===== src/rtl/seg_scan_driver_if.sv =====
`default_nettype none
// ============================================================================
// Module      : seg_scan_driver_if
// Description : Bundle between the datapath and the seven-segment scan driver.
//               Carries the four hex digits, per-digit enables and load strobe
//               toward the driver, plus the anode/segment/select/frame outputs
//               back toward the board pins and external muxes.
// Ports (modport slave = driver side):
//   d0..d3     in   4  hex value per digit (d0 is rightmost)
//   en_in      in   4  per-digit enable, bit k shows digit k
//   load       in   1  single-cycle capture strobe
//   an         out  4  anodes, active-low
//   seg        out  7  segments {g,f,e,d,c,b,a}, active-low
//   sel        out  2  digit slot currently scanned
//   frame_done out  1  one-cycle pulse at the frame wrap
// Revision    : 1.0  initial release
// ============================================================================
interface seg_scan_driver_if;
  logic [3:0] d0;
  logic [3:0] d1;
  logic [3:0] d2;
  logic [3:0] d3;
  logic [3:0] en_in;
  logic       load;
  logic [3:0] an;
  logic [6:0] seg;
  logic [1:0] sel;
  logic       frame_done;

  modport master (
    output d0, d1, d2, d3, en_in, load,
    input  an, seg, sel, frame_done
  );

  modport slave (
    input  d0, d1, d2, d3, en_in, load,
    output an, seg, sel, frame_done
  );
endinterface
`default_nettype wire


===== src/rtl/seg_scan_driver.sv =====
`default_nettype none
// ============================================================================
// Module      : seg_scan_driver
// Description : Time-multiplexed 4-digit common-anode seven-segment driver.
//               Each digit slot lasts REFRESH_DIV clocks: BLANK_CYCLES with all
//               anodes off (ghost suppression) followed by the digit itself.
//               New digits are double-buffered and only become visible at the
//               frame wrap so a frame never mixes old and new values.
// Ports:
//   clk    in  1   system clock, rising edge
//   rst_n  in  1   asynchronous active-low reset
//   bus    slave modport of seg_scan_driver_if (digits, enables, load in;
//          an, seg, sel, frame_done out - all outputs registered)
// Revision    : 1.0  initial release
// ============================================================================
module seg_scan_driver #(
  parameter int REFRESH_DIV  = 50000,
  parameter int BLANK_CYCLES = 2,
  parameter int DIV_W        = 16
) (
  input  wire logic          clk,
  input  wire logic          rst_n,
  seg_scan_driver_if.slave   bus
);

  localparam logic [DIV_W-1:0] C_DIV_LAST   = DIV_W'(REFRESH_DIV - 1);
  localparam logic [DIV_W-1:0] C_BLANK_LAST = DIV_W'(BLANK_CYCLES - 1);

  typedef enum logic [0:0] {
    ST_BLANK = 1'b0,
    ST_SHOW  = 1'b1
  } state_t;

  state_t           r_state;
  state_t           w_state_next;
  logic [DIV_W-1:0] r_cnt;
  logic [DIV_W-1:0] w_cnt_next;
  logic [1:0]       r_sel;
  logic [1:0]       w_sel_next;
  logic             r_frame_done;
  logic [3:0]       r_an;
  logic [3:0]       w_an_next;
  logic [6:0]       r_seg;
  logic [6:0]       w_seg_next;
  logic [15:0]      r_pend_digits;
  logic [15:0]      w_pend_digits_next;
  logic [3:0]       r_pend_en;
  logic [3:0]       w_pend_en_next;
  logic [15:0]      r_disp_digits;
  logic [15:0]      w_disp_digits_next;
  logic [3:0]       r_disp_en;
  logic [3:0]       w_disp_en_next;
  logic             w_slot_end;
  logic             w_wrap;
  logic [3:0]       w_digit;

  // Active-low {g,f,e,d,c,b,a} hex font.
  function automatic logic [6:0] hex_to_seg(input logic [3:0] v);
    logic [6:0] s;
    case (v)
      4'h0:    s = 7'b1000000;
      4'h1:    s = 7'b1111001;
      4'h2:    s = 7'b0100100;
      4'h3:    s = 7'b0110000;
      4'h4:    s = 7'b0011001;
      4'h5:    s = 7'b0010010;
      4'h6:    s = 7'b0000010;
      4'h7:    s = 7'b1111000;
      4'h8:    s = 7'b0000000;
      4'h9:    s = 7'b0010000;
      4'hA:    s = 7'b0001000;
      4'hB:    s = 7'b0000011;
      4'hC:    s = 7'b1000110;
      4'hD:    s = 7'b0100001;
      4'hE:    s = 7'b0000110;
      default: s = 7'b0001110;
    endcase
    return s;
  endfunction

  always_ff @(posedge clk or negedge rst_n) begin
    if (!rst_n) begin
      r_state       <= ST_BLANK;
      r_cnt         <= '0;
      r_sel         <= 2'd0;
      r_frame_done  <= 1'b0;
      r_an          <= 4'b1111;
      r_seg         <= 7'b1111111;
      r_pend_digits <= '0;
      r_pend_en     <= 4'b0000;
      r_disp_digits <= '0;
      r_disp_en     <= 4'b0000;
    end else begin
      r_state       <= w_state_next;
      r_cnt         <= w_cnt_next;
      r_sel         <= w_sel_next;
      r_frame_done  <= w_wrap;
      r_an          <= w_an_next;
      r_seg         <= w_seg_next;
      r_pend_digits <= w_pend_digits_next;
      r_pend_en     <= w_pend_en_next;
      r_disp_digits <= w_disp_digits_next;
      r_disp_en     <= w_disp_en_next;
    end
  end

  always_comb begin
    w_state_next       = r_state;
    w_slot_end         = (r_cnt == C_DIV_LAST);
    w_wrap             = w_slot_end && (r_sel == 2'd3);
    w_cnt_next         = w_slot_end ? '0 : r_cnt + 1'b1;
    w_sel_next         = w_slot_end ? r_sel + 2'd1 : r_sel;

    // A load coinciding with the wrap goes straight through to the display
    // because the display copies the *next* pending value, not the current one.
    w_pend_digits_next = bus.load ? {bus.d3, bus.d2, bus.d1, bus.d0} : r_pend_digits;
    w_pend_en_next     = bus.load ? bus.en_in : r_pend_en;
    w_disp_digits_next = w_wrap ? w_pend_digits_next : r_disp_digits;
    w_disp_en_next     = w_wrap ? w_pend_en_next : r_disp_en;

    case (r_state)
      ST_BLANK: if (r_cnt == C_BLANK_LAST) w_state_next = ST_SHOW;
      ST_SHOW:  if (w_slot_end)            w_state_next = ST_BLANK;
      default:                             w_state_next = ST_BLANK;
    endcase

    // Outputs are computed from the next-cycle state so that the registered
    // an/seg line up exactly with the registered state and select.
    w_digit    = w_disp_digits_next[{w_sel_next, 2'b00} +: 4];
    w_an_next  = 4'b1111;
    w_seg_next = 7'b1111111;
    if ((w_state_next == ST_SHOW) && w_disp_en_next[w_sel_next]) begin
      w_an_next  = ~(4'b0001 << w_sel_next);
      w_seg_next = hex_to_seg(w_digit);
    end
  end

  assign bus.an         = r_an;
  assign bus.seg        = r_seg;
  assign bus.sel        = r_sel;
  assign bus.frame_done = r_frame_done;

endmodule
`default_nettype wire

===== src/flat_wrapper.sv =====
// flat-port wrapper written by rule: the top's interface ports become plain ports
module seg_scan_driver_flat 
#(
  parameter int REFRESH_DIV  = 50000,
  parameter int BLANK_CYCLES = 2,
  parameter int DIV_W        = 16
)
  (clk, rst_n, bus_d0, bus_d1, bus_d2, bus_d3, bus_en_in, bus_load, bus_an, bus_seg, bus_sel, bus_frame_done);
  seg_scan_driver_if bus_i ();
  input  wire logic clk;
  input  wire logic rst_n;
  input wire logic [$bits(bus_i.d0)-1:0] bus_d0;
  input wire logic [$bits(bus_i.d1)-1:0] bus_d1;
  input wire logic [$bits(bus_i.d2)-1:0] bus_d2;
  input wire logic [$bits(bus_i.d3)-1:0] bus_d3;
  input wire logic [$bits(bus_i.en_in)-1:0] bus_en_in;
  input wire logic [$bits(bus_i.load)-1:0] bus_load;
  output wire logic [$bits(bus_i.an)-1:0] bus_an;
  output wire logic [$bits(bus_i.seg)-1:0] bus_seg;
  output wire logic [$bits(bus_i.sel)-1:0] bus_sel;
  output wire logic [$bits(bus_i.frame_done)-1:0] bus_frame_done;
  assign bus_i.d0 = bus_d0;
  assign bus_i.d1 = bus_d1;
  assign bus_i.d2 = bus_d2;
  assign bus_i.d3 = bus_d3;
  assign bus_i.en_in = bus_en_in;
  assign bus_i.load = bus_load;
  assign bus_an = bus_i.an;
  assign bus_seg = bus_i.seg;
  assign bus_sel = bus_i.sel;
  assign bus_frame_done = bus_i.frame_done;
  seg_scan_driver #(.REFRESH_DIV(REFRESH_DIV), .BLANK_CYCLES(BLANK_CYCLES), .DIV_W(DIV_W)) u_core (.clk(clk), .rst_n(rst_n), .bus(bus_i));
endmodule

===== config.mk =====
export PLATFORM = ihp-sg13g2
export DESIGN_NAME = seg_scan_driver_flat
export DESIGN_NICKNAME = d
export VERILOG_FILES = /design/src/rtl/seg_scan_driver_if.sv /design/src/rtl/seg_scan_driver.sv /design/src/flat_wrapper.sv
export SDC_FILE = /design/constraint.sdc
export NUM_CORES = 1
export LEC_CHECK = 0
export BUFFER_PORTS_ARGS = -buffer_cell sg13g2_buf_4
export CAP_MARGIN = 20
export CORE_MARGIN = 20
export CORE_UTILIZATION = 60
export CTS_CLUSTER_SIZE = 6
export DETAILED_ROUTE_END_ITERATION = 10
export MAX_ROUTING_LAYER = Metal4
export PLACE_DENSITY = 0.84
export SETUP_SLACK_MARGIN = 0.4
export SKIP_CTS_REPAIR_TIMING = 1
export SYNTH_ARGS = -nofsm -noshare
export SYNTH_HDL_FRONTEND = slang
export SYNTH_SLANG_ARGS = --single-unit
export TNS_END_PERCENT = 10

===== constraint.sdc =====
create_clock -name clk -period 3.8 [get_ports clk]
set_input_delay 0.76 -clock clk [delete_from_list [all_inputs] [get_ports clk]]
set_output_delay 0.76 -clock clk [all_outputs]
set_load 0.03 [all_outputs]

# Word-level counts from Yosys, hierarchy flattened
# Memories as Yosys holds them, arrays and structs flattened.
# Cells that the tools add are included.
[word_totals] regBits=71 out_inout_bits=14 input_bits=23 memories=1 mem_bits_ro=112 elab_cells=36
[op_classes] n_eq_ne=3 n_lt_le_gt_ge=1 mux=13 addsub=2 shift=2 bitwise=2 n_reduce_logical=2
[mem_list] memory="(no name shown)" words=16 width=7 read_ports=1 rd_ports_with_merged_regs=0 wr=0 line_no="seg_scan_driver.sv:60" source="case (v)"
[op_table] operator="$mux W16" count=3
[op_table] operator="$add A16 B1 Y16 const B" count=1
[op_table] operator="$eq A16 B1 Y1 const B" count=1
[op_table] operator="$eq A16 B16 Y1 const B" count=1
[op_table] operator="$shiftx A16 B5 Y4" count=1
[op_table] operator="$mux W4" count=3
[op_table] operator="$mux W7" count=1
[op_table] operator="$not A4 Y4" count=1
[op_table] operator="$shl A1 B2 Y4 const A" count=1
[op_table] operator="$lt A2 B3 Y1 const B" count=1
[op_table] operator="$mux W1" count=3
[op_table] operator="$add A2 B1 Y2 const B" count=1
[op_table] operator="$bmux W1 S2" count=1
[op_table] operator="$eq A2 B2 Y1 const B" count=1
[op_table] operator="$logic_and A1 B1 Y1" count=2
[op_table] operator="$mux W2" count=1
[op_table] operator="$pmux W1 S2" count=1
[op_table] operator="$not A1 Y1" count=1

# Depth between registers and ports, before layout
[logic_depth] depth_word=7 depth_mapped=10 depth_no_buf=8

# Worst setup path after synthesis
# Ideal clock, no wire load.
[synth_timing] path_kind="input port to flip-flop" start="in bus_load" end="reg u_core.r_seg[0] (netlist: u_core.bus.seg[0])" t_required_ns=3.662 t_arrival_ns=1.809 path_stages=7 n_path_buf=2 path_slack_ns=1.853 cell_sequence="buf_1 > mux2_1 > mux4_1 > mux2_1 > buf_4 > mux2_1 > a221oi_1"
[synth_between] word_cells_on_any_way=10
[synth_lines] element="start, declared" line_no="flat_wrapper.sv:17" source="input wire logic [$bits(bus_i.load)-1:0] bus_load;"
[synth_lines] element="$mux W16" line_no="seg_scan_driver.sv:116" source="w_pend_digits_next = bus.load ? {bus.d3, bus.d2, bus.d1, bus.d0} : r_pend_digits;"
[synth_lines] element="via u_core.w_pend_digits_next[2]" line_no="seg_scan_driver.sv:46" source="logic [15:0] w_pend_digits_next;"
[synth_lines] element="$mux W16" line_no="seg_scan_driver.sv:118" source="w_disp_digits_next = w_wrap ? w_pend_digits_next : r_disp_digits;"
[synth_lines] element="$shiftx A16 B5 Y4" line_no="seg_scan_driver.sv:129" source="w_digit = w_disp_digits_next[{w_sel_next, 2'b00} +: 4];"
[synth_lines] element="$mem_v2 Z16 W7"
[synth_lines] element="$mux W7" line_no="seg_scan_driver.sv:132" source="if ((w_state_next == ST_SHOW) && w_disp_en_next[w_sel_next]) begin"
[synth_lines] element="end signal, assigned" line_no="seg_scan_driver.sv:99" source="r_seg <= w_seg_next;"
[synth_lines] element="end, declared" line_no="seg_scan_driver.sv:43" source="logic [6:0] r_seg;"
# The timed path passes the listed nets, and every way through them passes these cells. The select of a mux whose other input is x is not followed.

# Final worst setup path
[layout_timing] start="reg u_core.r_cnt[11]" end="reg u_core.r_seg[0] (netlist: u_core.bus.seg[0])"
[layout_between] elab_chain_len=7 word_cells_on_any_way=15
[layout_lines] element="start, declared" line_no="seg_scan_driver.sv:36" source="logic [DIV_W-1:0] r_cnt;"
[layout_lines] element="start signal, assigned" line_no="seg_scan_driver.sv:95" source="r_cnt <= w_cnt_next;"
[layout_lines] element="branches (longest 6 deep; another with $mem_v2 Z16 W7)"
[layout_lines] element="$mux W7 *" line_no="seg_scan_driver.sv:132"
# Every way passes the cells marked *. The select of a mux whose other input is x is not followed.

==> run metrics <==
largest net degree at the start of global routing 17; tap cell count 0; worst-margin pin slew roughly 0.25 ns; Post-synth top flop dfrbpq_1; final setup TNS 0 ns; synth cell count leaders dfrbpq_1 (71), mux2_1 (48), inv_1 (17); crit path capture type flop; Metal4 GRT Util less than 1%; detailed placer's ending HPWL 6230 um; Critical Path RT around 4 ns; fmax ~0.47 GHz; WL Metal2 4340 um; final net count ~360; DR vias between 2,000 and 2,500; post-synthesis sequential area ratio 57.9%; top cell type by total area after synthesis dfrbpq_1; post-DR vias/cell ~6.2; clock-pin slew on the worst setup and hold paths 0.03 ns; Post-Syn Nets 289; slew margin rel. between 90% and 100%; Metal3 usage approximately a tenth; CP Max Fanout 8; Seq cells post-synth between 70 and 80; Metal3 Wirelength roughly 4000 um; H-tree depth 4; initial antenna violation count 0; TritonCTS clock tree built; HP Class flop to flop; period utilization between 50% and 60%; Initial Util about 64%; fin. max-slew vios 0; drt drc 0; Syn Area/Cell 22.6 um^2; Hold Fails Final Rpt 0; max-cap viol count 0; Metal4 wire len between 100 and 150 um; gr busiest metal Metal2; post-synth cell types 36; global-route wire length before repair ~14,000 um; max-fanout violation count 1; Iter 0 DRT Violations between 80 and 90; Final Critical Period approximately 2.1 ns; total grt overflow 0; area post-placement between 0.006 and 0.007 mm^2; Root Buffer buf_4; Critical Path AT about 2.3 ns; pwr dens about 240 mW/mm^2; Netlist Area Pre-Place approximately 0.006 mm^2; floorplan row count 25; die footprint around 0.020 mm^2; die width approximately 140 um; synth top area cells dfrbpq_1 (58%), mux2_1 (15%), mux4_1 (3.8%); failing checks fanout limit; setup slack at placement roughly 1.6 ns; core area roughly 0.0094 mm^2; drt total wl roughly 8400 um; P_leak between 200 and 250 nW; Port Buffers 36; global-route total usage across every layer ~9%; Mapped Cells between 200 and 300; vias in the first global route 2,368; RSZ-0062 raised after global routing no; dominant cell by count in the synthesized netlist dfrbpq_1; final setup fails 0; Worst Slack Setup Final 1.69 ns; synthesis-to-layout area growth 16.7%; Routed WL per cell between 20 and 25 um; DR pass1 iterations 4; worst skew pair latency 0.33 ns; DIE HEIGHT about 140 um; antenna-violating nets left 0; share of the synthesized area in the top cell type between 50% and 60%; total CTS buffers 17; WS Path Type flop to flop; clk_skew about 0.0046 ns; FILL cells 369; layout cell share with drive strength beyond 1 between 10% and 20%; Metal2 Track Usage GR ~15%; Placer Congestion between 0.6 and 0.7; crit path launch type flop; status complete, but fails checks; reg2reg setup slack approximately 1.7 ns; Max Root-Sink Buffers 2; synth warn 1; Final Cell Area ~0.007 mm^2; peak supply drop 1.80 mV; diode count 0; clock sink count between 70 and 80; Top-Level Pins 37
==> cells by family after synthesis <==
| family | synth area share (%) |
|---|---|
| compound gates | 4.17 |
| xor+xnor | 4.11 |
| buf+inv | 3.99 |
| flops | 57.9 |
| mux | 18.6 |
| simple gates | 11.2 |
==> layout by cell type (no fill, tap or decap), drive strengths merged, types with 5 or more instances in the layout <==
cell | netlist | routed
xor2 | 8 | 8
nand2 | 13 | 13
a21oi | 7 | 7
a221oi | 6 | 6
dfrbpq | 71 | 71
and2 | 5 | 5
buf | 12 | 79
inv | 17 | 26
nor2b | 9 | 9
mux4 | 6 | 6
nand3 | 6 | 6
xnor2 | 9 | 9
o21ai | 9 | 9
mux2 | 49 | 49
nand2b | 5 | 5
nor2 | 14 | 14
==> through the flow <==
stage / total power, W / utilization [%] / cells / hold WS [ns]
after floorplan: 0.00110 / - / 266 / 0.262
after global routing: 0.00170 / 74.3 / 342 / 0.315
after detailed placement: 0.00113 / 69.6 / 316 / 0.283
after CTS: 0.00166 / 74.3 / 342 / 0.291
final: 0.00165 / 74.3 / 342 / 0.293
after global placement: 0.00113 / 69.6 / 316 / 0.273
==> layout make-up <==
type | instances | area, um^2 | area share (%)
repair buffers | 62 | 711 | 10.1
clock inverters | 9 | 49.0 | 0.699
inverters | 17 | 92.5 | 1.32
clock buffers | 17 | 392 | 5.59
flip-flops and latches | 71 | 3480 | 49.6
multi-input cells | 166 | 2290 | 32.6
==> power breakdown <==
| group | switching, W | total [W] | internal, W |
|---|---|---|---|
| registers | 0.00000828 | 0.00104 | 0.00104 |
| clock network | 0.000202 | 0.000525 | 0.000324 |
| logic | 0.0000378 | 0.0000817 | 0.0000439 |
| total | 0.000248 | 0.00165 | 0.00140 |
==> metal layers <==
metal / part of all wire (%) / vias to the layer above
Metal1: - / 1128
Metal2: 52 / 972
Metal3: 47 / 26
Metal4: 1.5 / 0
Metal5: 0 / -
==> worst max-delay path: stages, from the launching register on <==
cell	delay, ns
dfrbpq_1	0.21
nor4_2	0.17
nand2_2	0.10
nor3_2	0.23
buf_1	0.28
mux4_1	0.29
mux2_1	0.13
buf_1	0.15
xor2_1	0.13
mux2_1	0.13
a221oi_1	0.14
==> registers in the layout, indices dropped and copies added, names as in the netlist <==
signal / flops
u_core.r_pend_en: 4
u_core.bus.sel: 2
u_core.r_disp_digits: 16
u_core.r_state: 1
u_core.bus.an: 4
u_core.r_pend_digits: 16
u_core.r_disp_en: 4
u_core.r_cnt: 16
u_core.bus.seg: 7
u_core.bus.frame_done: 1
==> worst paths after layout <==
path | startpoint | depth (start not counted) | endpoint
max in group asynchronous | rst_n | 4 | u_core.r_cnt[12]
setup reg to reg | u_core.r_cnt[11] | 10 | u_core.bus.seg[0]
setup / recovery | u_core.r_cnt[11] | 10 | u_core.bus.seg[0]
hold / removal | u_core.r_disp_digits[1] | 2 | u_core.r_disp_digits[1]
hold reg to reg | u_core.r_disp_digits[1] | 2 | u_core.r_disp_digits[1]
min in group asynchronous | rst_n | 1 | u_core.r_pend_digits[14]
Power figures use the tool's default switching activity.
